<file path="src/rtl/d__x_multi_test_x_pkg.sv">
// Constants and helpers shared by the multi-lane D->X execute stand-in.
package D__XTestPkg;

    localparam int c_err_count_bits = 16;

    // A single-lane build still needs a one-bit lane index.
    function automatic int lane_idx_bits(input int num_lanes);
        return (num_lanes > 1) ? $clog2(num_lanes) : 1;
    endfunction

endpackage

</file>
<file path="src/rtl/isa_pkg.sv">
// Micro-op encoding shared by the decode stage and the execute-side stand-ins.
package ISA;

    typedef enum logic [3:0] {
        UOP_ADD = 4'd0,
        UOP_SUB = 4'd1,
        UOP_AND = 4'd2,
        UOP_OR  = 4'd3,
        UOP_XOR = 4'd4,
        UOP_SLL = 4'd5,
        UOP_SRL = 4'd6,
        UOP_SRA = 4'd7,
        UOP_SLT = 4'd8,
        UOP_BEQ = 4'd9,
        UOP_BNE = 4'd10,
        UOP_JAL = 4'd11
    } rv_uop;

endpackage

</file>
<file path="src/rtl/d__x_test_lane.sv">
// One D->X channel: expectation FIFO, inter-accept throttle, field comparator
// and the registered squash / branch-target response.
module d__x_test_lane
    import ISA::*;
#(
    parameter int p_addr_bits  = 32,
    parameter int p_data_bits  = 32,
    parameter int p_exp_depth  = 8,
    parameter int p_intv_delay = 0
) (
    input  logic                   clk,
    input  logic                   rst,
    input  logic                   push,
    input  logic [p_addr_bits-1:0] push_pc,
    input  logic [p_data_bits-1:0] push_op1,
    input  logic [p_data_bits-1:0] push_op2,
    input  rv_uop                  push_uop,
    input  logic                   push_squash,
    input  logic [p_addr_bits-1:0] push_target,
    output logic                   full,
    output logic                   empty,
    input  logic                   val,
    output logic                   rdy,
    input  logic [p_addr_bits-1:0] pc,
    input  logic [p_data_bits-1:0] op1,
    input  logic [p_data_bits-1:0] op2,
    input  rv_uop                  uop,
    output logic                   squash,
    output logic [p_addr_bits-1:0] branch_target,
    output logic                   mismatch
);

    localparam int c_ptr_bits = $clog2(p_exp_depth);
    localparam int c_dly_bits = (p_intv_delay > 0) ? $clog2(p_intv_delay + 1) : 1;
    localparam logic [c_ptr_bits:0]   c_ptr_one = 1;
    localparam logic [c_dly_bits-1:0] c_dly_one = 1;
    localparam logic [c_dly_bits-1:0] c_dly_init = c_dly_bits'(p_intv_delay);

    typedef struct packed {
        logic [p_addr_bits-1:0] pc;
        logic [p_data_bits-1:0] op1;
        logic [p_data_bits-1:0] op2;
        rv_uop                  uop;
        logic                   squash;
        logic [p_addr_bits-1:0] target;
    } entry_t;

    entry_t                mem [p_exp_depth];
    entry_t                head;
    logic [c_ptr_bits:0]   wr_ptr;
    logic [c_ptr_bits:0]   rd_ptr;
    logic [c_dly_bits-1:0] delay_cnt;
    logic                  accept;

    // Extra pointer bit distinguishes full from empty when the indices match.
    assign empty  = (wr_ptr == rd_ptr);
    assign full   = (wr_ptr[c_ptr_bits] != rd_ptr[c_ptr_bits]) &&
                    (wr_ptr[c_ptr_bits-1:0] == rd_ptr[c_ptr_bits-1:0]);
    assign head   = mem[rd_ptr[c_ptr_bits-1:0]];
    assign rdy    = !empty && (delay_cnt == '0);
    assign accept = val && rdy;

    assign mismatch = accept && ((pc  != head.pc)  || (op1 != head.op1) ||
                                 (op2 != head.op2) || (uop != head.uop));

    always_ff @(posedge clk) begin
        if (push) begin
            mem[wr_ptr[c_ptr_bits-1:0]] <= '{pc: push_pc, op1: push_op1, op2: push_op2,
                                             uop: push_uop, squash: push_squash,
                                             target: push_target};
        end
    end

    always_ff @(posedge clk or posedge rst) begin
        if (rst) begin
            wr_ptr        <= '0;
            rd_ptr        <= '0;
            delay_cnt     <= '0;
            squash        <= 1'b0;
            branch_target <= '0;
        end else begin
            if (push) begin
                wr_ptr <= wr_ptr + c_ptr_one;
            end
            if (accept) begin
                rd_ptr    <= rd_ptr + c_ptr_one;
                delay_cnt <= c_dly_init;
            end else if (delay_cnt != '0) begin
                delay_cnt <= delay_cnt - c_dly_one;
            end
            // Squash is a one-cycle pulse; the target is zero whenever it is low.
            squash        <= accept && head.squash;
            branch_target <= (accept && head.squash) ? head.target : '0;
        end
    end

endmodule

</file>
<file path="src/rtl/d__x_multi_test_x.sv">
// Multi-lane execute-side stand-in: routes expectation loads to per-lane
// checkers and accumulates their mismatches into sticky status.
module d__x_multi_test_x
    import ISA::*;
    import D__XTestPkg::*;
#(
    parameter int p_num_lanes  = 2,
    parameter int p_addr_bits  = 32,
    parameter int p_data_bits  = 32,
    parameter int p_exp_depth  = 8,
    parameter int p_intv_delay = 0
) (
    input  logic                                    clk,
    input  logic                                    rst,
    input  logic [p_num_lanes-1:0]                  dut_val,
    output logic [p_num_lanes-1:0]                  dut_rdy,
    input  logic [p_num_lanes-1:0][p_addr_bits-1:0] dut_pc,
    input  logic [p_num_lanes-1:0][p_data_bits-1:0] dut_op1,
    input  logic [p_num_lanes-1:0][p_data_bits-1:0] dut_op2,
    input  rv_uop [p_num_lanes-1:0]                 dut_uop,
    output logic [p_num_lanes-1:0]                  dut_squash,
    output logic [p_num_lanes-1:0][p_addr_bits-1:0] dut_branch_target,
    input  logic                                    exp_val,
    output logic                                    exp_rdy,
    input  logic [lane_idx_bits(p_num_lanes)-1:0]   exp_lane,
    input  logic [p_addr_bits-1:0]                  exp_pc,
    input  logic [p_data_bits-1:0]                  exp_op1,
    input  logic [p_data_bits-1:0]                  exp_op2,
    input  rv_uop                                   exp_uop,
    input  logic                                    exp_squash,
    input  logic [p_addr_bits-1:0]                  exp_target,
    output logic                                    done,
    output logic                                    err,
    output logic [lane_idx_bits(p_num_lanes)-1:0]   err_lane,
    output logic [c_err_count_bits-1:0]             err_count
);

    localparam int c_lane_bits = lane_idx_bits(p_num_lanes);
    localparam logic [c_err_count_bits:0] c_hit_one = 1;

    typedef struct packed {
        logic [p_addr_bits-1:0] pc;
        logic [p_data_bits-1:0] op1;
        logic [p_data_bits-1:0] op2;
        rv_uop                  uop;
        logic                   squash;
        logic [p_addr_bits-1:0] target;
    } exp_entry_t;

    exp_entry_t                  load_entry;
    logic [p_num_lanes-1:0]      push;
    logic [p_num_lanes-1:0]      full;
    logic [p_num_lanes-1:0]      empty;
    logic [p_num_lanes-1:0]      mismatch;
    logic [c_err_count_bits:0]   err_hits;
    logic [c_err_count_bits:0]   count_sum;
    logic [c_err_count_bits-1:0] count_next;
    logic [c_lane_bits-1:0]      first_lane;

    assign load_entry = '{pc: exp_pc, op1: exp_op1, op2: exp_op2, uop: exp_uop,
                          squash: exp_squash, target: exp_target};

    // Out-of-range lanes never match, so they leave exp_rdy low.
    always_comb begin
        exp_rdy = 1'b0;
        for (int i = 0; i < p_num_lanes; i++) begin
            if (exp_lane == c_lane_bits'(i)) begin
                exp_rdy = !full[i];
            end
        end
        if (rst) begin
            exp_rdy = 1'b0;
        end
    end

    always_comb begin
        push = '0;
        for (int i = 0; i < p_num_lanes; i++) begin
            push[i] = exp_val && exp_rdy && (exp_lane == c_lane_bits'(i));
        end
    end

    for (genvar g = 0; g < p_num_lanes; g++) begin : g_lane
        d__x_test_lane #(
            .p_addr_bits  (p_addr_bits),
            .p_data_bits  (p_data_bits),
            .p_exp_depth  (p_exp_depth),
            .p_intv_delay (p_intv_delay)
        ) u_lane (
            .clk           (clk),
            .rst           (rst),
            .push          (push[g]),
            .push_pc       (load_entry.pc),
            .push_op1      (load_entry.op1),
            .push_op2      (load_entry.op2),
            .push_uop      (load_entry.uop),
            .push_squash   (load_entry.squash),
            .push_target   (load_entry.target),
            .full          (full[g]),
            .empty         (empty[g]),
            .val           (dut_val[g]),
            .rdy           (dut_rdy[g]),
            .pc            (dut_pc[g]),
            .op1           (dut_op1[g]),
            .op2           (dut_op2[g]),
            .uop           (dut_uop[g]),
            .squash        (dut_squash[g]),
            .branch_target (dut_branch_target[g]),
            .mismatch      (mismatch[g])
        );
    end

    // Scanning downwards leaves first_lane at the lowest mismatching lane.
    always_comb begin
        err_hits   = '0;
        first_lane = '0;
        for (int i = p_num_lanes - 1; i >= 0; i--) begin
            if (mismatch[i]) begin
                err_hits   = err_hits + c_hit_one;
                first_lane = c_lane_bits'(i);
            end
        end
        count_sum  = {1'b0, err_count} + err_hits;
        count_next = count_sum[c_err_count_bits] ? '1 : count_sum[c_err_count_bits-1:0];
    end

    always_ff @(posedge clk or posedge rst) begin
        if (rst) begin
            err       <= 1'b0;
            err_lane  <= '0;
            err_count <= '0;
        end else if (|mismatch) begin
            err       <= 1'b1;
            err_count <= count_next;
            if (!err) begin
                err_lane <= first_lane;
            end
        end
    end

    assign done = (&empty) && !(|dut_squash);

endmodule

</file>
<file path="config.mk">
export PLATFORM = ihp-sg13g2
export DESIGN_NAME = d__x_multi_test_x
export DESIGN_NICKNAME = d
export VERILOG_FILES = /design/src/rtl/d__x_multi_test_x_pkg.sv /design/src/rtl/isa_pkg.sv /design/src/rtl/d__x_test_lane.sv /design/src/rtl/d__x_multi_test_x.sv
export SDC_FILE = /design/constraint.sdc
export NUM_CORES = 2
export LEC_CHECK = 0
export BUFFER_PORTS_ARGS = -buffer_cell sg13g2_buf_4
export CAP_MARGIN = 20
export CORE_MARGIN = 24
export CORE_UTILIZATION = 35
export DETAILED_ROUTE_END_ITERATION = 7
export SLEW_MARGIN = 10
export SYNTH_ARGS = -nofsm -noshare
export SYNTH_HDL_FRONTEND = slang
export SYNTH_SLANG_ARGS = --single-unit
</file>
<file path="constraint.sdc">
create_clock -name clk -period 4.1 [get_ports clk]
set_input_delay 0.205 -clock clk [delete_from_list [all_inputs] [get_ports clk]]
set_output_delay 0.205 -clock clk [all_outputs]
set_load 0.005 [all_outputs]
</file>
### Yosys cells after proc, flatten, opt, wreduce, memory -nomap -nowiden

Memories as Yosys holds them, arrays and structs flattened.
Index checks and enable logic that the tools add are counted.

| cells by class | value |
|---|---|
| add/subtract/negate cells | 8 |
| equal/unequal tests | 14 |
| mux-type cells | 17 |
| bitwise operators | 4 |
| reduce and logical (&&, ||, !) cells | 29 |

Operators by type and width:

| cell | count |
|---|---|
| $ne A32 B32 Y1 | 6 |
| $mux W32 | 2 |
| $add A16 B17 Y17 | 1 |
| $add A17 B1 Y17 const B | 1 |
| $mux W17 | 1 |
| $add A4 B1 Y4 const B | 4 |
| $mux W16 | 1 |
| $logic_and A1 B1 Y1 | 14 |
| $mux W1 | 13 |
| $eq A4 B4 Y1 | 2 |
| $ne A4 B4 Y1 | 2 |
| $eq A3 B3 Y1 | 2 |
| $logic_or A1 B1 Y1 | 6 |
| $logic_not A1 Y1 | 5 |
| $not A1 Y1 | 4 |
| $reduce_and A2 Y1 | 2 |
| $reduce_or A2 Y1 | 2 |
| $ne A1 B1 Y1 | 2 |
| $sub A1 B1 Y1 const B | 2 |

| word-level totals | value |
|---|---|
| register bits after elaboration | 102 |
| memory bits (writable) | 2128 |
| input bits | 339 |
| output and inout bits | 88 |
| word-level logic and storage cells | 87 |
| memories | 2 |

Memory list:

| memory | depth | bits a word | read ports | clocked after memory_dff | wr ports | RTL line | RTL |
|---|---|---|---|---|---|---|---|
| g_lane[0].u_lane.mem | 8 | 133 | 1 | 0 | 1 | d__x_test_lane.sv:48 | `entry_t mem [p_exp_depth];` |
| g_lane[1].u_lane.mem | 8 | 133 | 1 | 0 | 1 | d__x_test_lane.sv:48 |  |

### Depth between registers and ports, before layout

An unclocked memory read counts as a cell.

| logic depth | value |
|---|---|
| depth after elaboration | 11 |
| depth in mapped cells | 19 |
| depth with buffers taken out | 11 |

### By module

Synthesis repeated with hierarchy kept, for this count alone.

| unflattened totals | value |
|---|---|
| cell total of the unflattened synthesis | 6734 |
| area total of the unflattened synthesis | 189220.1 um^2 |

By module, submodules not included:

| module | instances | cells each | area an instance (um^2) | seq. area each (um^2) |
|---|---|---|---|---|
| d__x_test_lane at g_lane[1].u_lane | 1 | 3318 | 93780.9 | 54132.6 |
| d__x_test_lane at g_lane[0].u_lane | 1 | 3318 | 93757.3 | 54132.6 |
| d__x_multi_test_x | 1 | 98 | 1681.9 | 881.8 |

### Worst setup path before layout

OpenSTA, ideal clock, no wires.

| path | value |
|---|---|
| path kind | input-to-reg |
| from | in rst |
| to | mem g_lane[1].u_lane.mem[5][12] (netlist bit) |
| setup time | 122 ps |
| arrival | 2878 ps |
| data required time | 3978 ps |
| slack | 1100 ps |
| cell stages on the path | 12 |
| path buffers | 5 |
| cells stage by stage | inv_1 -> and2_1 -> buf_2 -> nand3_1 -> buf_4 -> inv_1 -> nand2_1 -> nor2_1 -> buf_2 -> buf_4 -> buf_8 -> mux2_1 |

| on the way | value |
|---|---|
| word-level cells in the longest chain between the ends | 5 |

Ends and longest elaborated chain:

| item | RTL line | RTL |
|---|---|---|
| start, declared | d__x_multi_test_x.sv:14 | `input logic rst,` |
| $mux W1 | d__x_multi_test_x.sv:71 | `if (rst) begin` |
| net exp_rdy | d__x_multi_test_x.sv:24 | `output logic exp_rdy,` |
| $logic_and A1 B1 Y1 (2 in series) | d__x_multi_test_x.sv:79 | `push[i] = exp_val && exp_rdy && (exp_lane == c_lane_bits'(i));` |
| $mux W1 | d__x_test_lane.sv:67 | `if (push) begin` |
| $mux W1 (not written as such) | d__x_test_lane.sv:68 | `mem[wr_ptr[c_ptr_bits-1:0]] <= '{pc: push_pc, op1: push_op1, op2: push_op2,` |
| end, declared | d__x_test_lane.sv:48 |  |

The timed path passes the listed nets, and every way through them passes these cells.

### Worst setup path after layout

| path | value |
|---|---|
| from | reg g_lane[1].u_lane.rd_ptr[1] |
| to | reg err_count[14] |

| on the way | value |
|---|---|
| word-level cells in the longest chain between the ends | 11 |
| elaborated cells between the ends (all ways) | 19 |
| classes of those cells | add/sub: 2; eq/ne: 5; mux: 3; reduce/logical: 8; memory: 1 |

Ends and longest elaborated chain:

| item | RTL line | RTL |
|---|---|---|
| start, declared | d__x_test_lane.sv:51 | `logic [c_ptr_bits:0] rd_ptr;` |
| start signal, assigned | d__x_test_lane.sv:86 | `rd_ptr <= rd_ptr + c_ptr_one;` |
| $mem_v2 Z8 W133 | - |  |
| $ne A32 B32 Y1 | d__x_test_lane.sv:63 | `assign mismatch = accept && ((pc != head.pc) \|\| (op1 != head.op1) \|\|` |
| $logic_or A1 B1 Y1 (2 in series) | d__x_test_lane.sv:63 |  |
| $logic_or A1 B1 Y1 | d__x_test_lane.sv:64 | `(op2 != head.op2) \|\| (uop != head.uop));` |
| $logic_and A1 B1 Y1 * | d__x_test_lane.sv:63 |  |
| $mux W1 | d__x_multi_test_x.sv:118 | `if (mismatch[i]) begin` |
| $add A17 B1 Y17 | d__x_multi_test_x.sv:119 | `err_hits = err_hits + c_hit_one;` |
| $mux W17 | d__x_multi_test_x.sv:118 |  |
| $add A16 B17 Y17 | d__x_multi_test_x.sv:123 | `count_sum = {1'b0, err_count} + err_hits;` |
| $mux W16 | d__x_multi_test_x.sv:124 | `count_next = count_sum[c_err_count_bits] ? '1 : count_sum[c_err_count_bits-1:0];` |
| end signal, assigned | d__x_multi_test_x.sv:134 | `err_count <= count_next;` |
| end, declared | d__x_multi_test_x.sv:35 | `output logic [c_err_count_bits-1:0] err_count` |

Mark *: on every way between the ends. The rest lies on a longest branch, timed or not.
A chain may end at the register's enable or synchronous reset.

==> metrics.txt <==
port bufs=426; WP data required=4.41 ns; hold_ws=between 0.15 and 0.2 ns; final std cell area, no fill=between 200000 and 250000 um^2; Pleak=20900 nW; Detailed Routing Iterations Pass 1=5; Slew Limit Fails=0; Die Width=slightly below 800 um; initial antenna violation count=15; CTS tree=built; Pint=70.2 mW; Setup WS post-layout=-0.0402 ns; Seq/Total Area, Yosys=0.577; Top cell by count, worst path=nand4_1; DP HPWL=334 mm; filler cell count=29871; global-route wire length before repair=601 mm; CP Buf/Inv Count=6; max incr delay on CP=0.45 ns; status=complete, but fails checks; max-fanout violation count=1; switching power=around 20 mW; io pins=about 430; fin crit period=4.14 ns; Yosys Warn Count=1; fraction of layout cells with a size suffix above 1=0.107; Multi-input gate area=70600 um^2; GRT Residual Overflow=0; Comb pwr share=0.260; Setup Skew=roughly 0.022 ns; Critical-path top delay cell=dfrbpq_1; Layout Nets=10280; Num CTS Buffers=352; Cells after Synth=6598; WS Path Type=reg -> reg; final period utilization=1.01; most frequent cells in the layout=mux2_1, dfrbpq_1, tiehi; number of clock sinks=2228; CP Launch Type=register; GR Util All Layers=0.0870; Final Hold Violating Endpoints=0; area grow syn2layout=21.9%; vias in the first global route=66488; sw frac=0.219; failing checks=max-fanout violations, negative setup slack; Die Y=783 um; worst path cell trace=buf_4, buf_2, buf_1, mux2_1, mux4_1, xnor2_1, nand4_1, buf_1, nor4_2, nand4_1, nor4_2, buf_2, nor3_1, a21o_1, buf_8, nand4_1, mux2_1; placed cell count=9423; total routed wirelength=about 430 mm; mean post-synth cell area=28.7 um^2; largest net degree at the start of global routing=9; pwr dens=approximately 400 nW/um^2; clock share of power=0.233; Core Area=536000 um^2; hold crit path type=in -> async; DRT antenna net count=0; max-cap violations=0; drt drc=0; Cell Count, Final, Fillers Out=about 10000; DRC violation total after the first TritonRoute iteration=2470; Least-Margin Pin Slew=~0.7 ns; via count=59751; Site Rows=~190; Core Util, Final=0.430; Yosys reg bits=2228; TAP cells=0; arrival time worst endpoint=4.45 ns; Worst-Skew Late Latency=approximately 0.45 ns; Fmax achieved=between 0.2 and 0.25 GHz; RSZ-0062 raised after global routing=yes; DIE AREA=613000 um^2; # setup viols final=13; Crit. End Element=register; Post-Syn Area=189000 um^2; placer congestion estimate=0.480; clock-pin slew on the worst setup and hold paths=0.02 ns; worst-path fanout max=8; register area=109000 um^2; Root Driver=buf_16; worst-case clock buffer depth=4; Initial Utilization=0.353; Seq pwr share=0.507; commonest non-fill, non-tap cell in the layout=mux2_1; htree depth=6; vias per cell=5.98; synth unique cells=31; Worst IR Drop VDD=6.75 mV; relative slew slack=0.721; delay-heaviest family, CP=buffers and inverters; Area after DPL=210000 um^2; post-DR wirelength/cell=between 40 and 50 um
## cells by family after synthesis
logic type,count (synthesis),share of synthesized area
muxes,3008,0.337
buffers and inverters,752,0.0498
and+or+nand+nor,306,0.0148
other,1,0.0000384
DFF,2228,0.577
xor gates and xnor gates,225,0.0173
AOI/OAI and AO/OA,78,0.00379
## cell type report
cell class / instances / area share
Multi-Input combinational cell: 3617 / 0.306
Inverter: 14 / 0.000331
Clock inverter: 2 / 0.0000630
Clock buffer: 393 / 0.0773
Tie cell: 2128 / 0.0670
Sequential cell: 2228 / 0.473
Antenna cell: 10 / 0.000236
Timing Repair Buffer: 1600 / 0.0756
## cells in the mapped netlist (all sizes together)
library cell  count  area (um^2)
and3              6         76.2
tiehi             1         7.26
nand3            17          154
a21oi            70          635
nor3             17          161
nand4            52          566
buf             738         9340
and2              6         54.4
a21o              1         12.7
and4              2         29.0
nand2b            6         54.4
xnor2           193         2800
mux2           2548        46200
nor2b            66          599
dfrbpq         2228       109000
nor2             88          642
nand2            27          196
xor2             32          464
o21ai             4         36.3
a22oi             3         32.5
mux4            460        17500
nor4             19          261
inv              14         76.2
## flip-flops by register name, summed over array words and instances, names as in the netlist
signal                       cells
g_lane.u_lane.squash             2
g_lane.u_lane.wr_ptr             8
err_lane                         1
g_lane.u_lane.branch_target     64
g_lane.u_lane.mem             2128
g_lane.u_lane.rd_ptr             8
err                              1
err_count                       16
## timing repair
action / 4_1_cts / 5_1_grt
pin swaps: 18 / 12
resized for setup: 56 / 13
hold buffers: 127 / 5
setup buffers: 13 / 19
endpoints found under the setup margin: 18 / 17
cloned: 0 / 0
hold endpoints to repair: 754 / 16
## routing by layer
layer	up-vias	wire length, um	global-route usage	part of all wire
Metal5	-	104	0	0.00024
Metal3	580	197000	0.147	0.46
Metal4	15	5200	0.000895	0.012
Metal2	28282	224000	0.205	0.53
Metal1	30874	-	-	-
## final timing paths
kind / cells past startpoint / from / slack [ns] / to
min in group clk: 3 / exp_op1[5] / 0.18 / g_lane[0].u_lane.mem[3][74]
worst max-delay path: 17 / g_lane[1].u_lane.rd_ptr[1] / -0.04 / err_count[14]
max in group asynchronous: 6 / rst / 2.82 / g_lane[0].u_lane.branch_target[20]
worst max register to register: 17 / g_lane[1].u_lane.rd_ptr[1] / -0.04 / err_count[14]
worst min-delay path: 2 / rst / 0.17 / err_count[7]
worst min register to register: 1 / g_lane[1].u_lane.wr_ptr[3] / 0.29 / g_lane[1].u_lane.wr_ptr[3]
## power groups by stage
stage	clock, mW	sequential (mW)	combinational [mW]
finish	20.9	45.6	23.4
global route	21.7	46.2	25.1
CTS	20.9	45.6	23.6
detailed placement	0	45.8	23.0
global placement	0	45.5	22.8
floorplan	0	44.4	18.2
## metrics by stage
| stage | power [mW] | TNS [ns] | setup slack, ns |
|---|---|---|---|
| after detailed placement | 68.9 | -13.75 | -0.841 |
| after global placement | 68.3 | -14.13 | -0.872 |
| after global routing | 93.0 | -3.14 | -0.229 |
| after floorplan | 62.5 | 0 | 1.10 |
| after CTS | 90.1 | 0 | 0.00314 |
| final | 89.9 | -0.281 | -0.0402 |
Note: power is estimated with default switching activity, not from simulation.
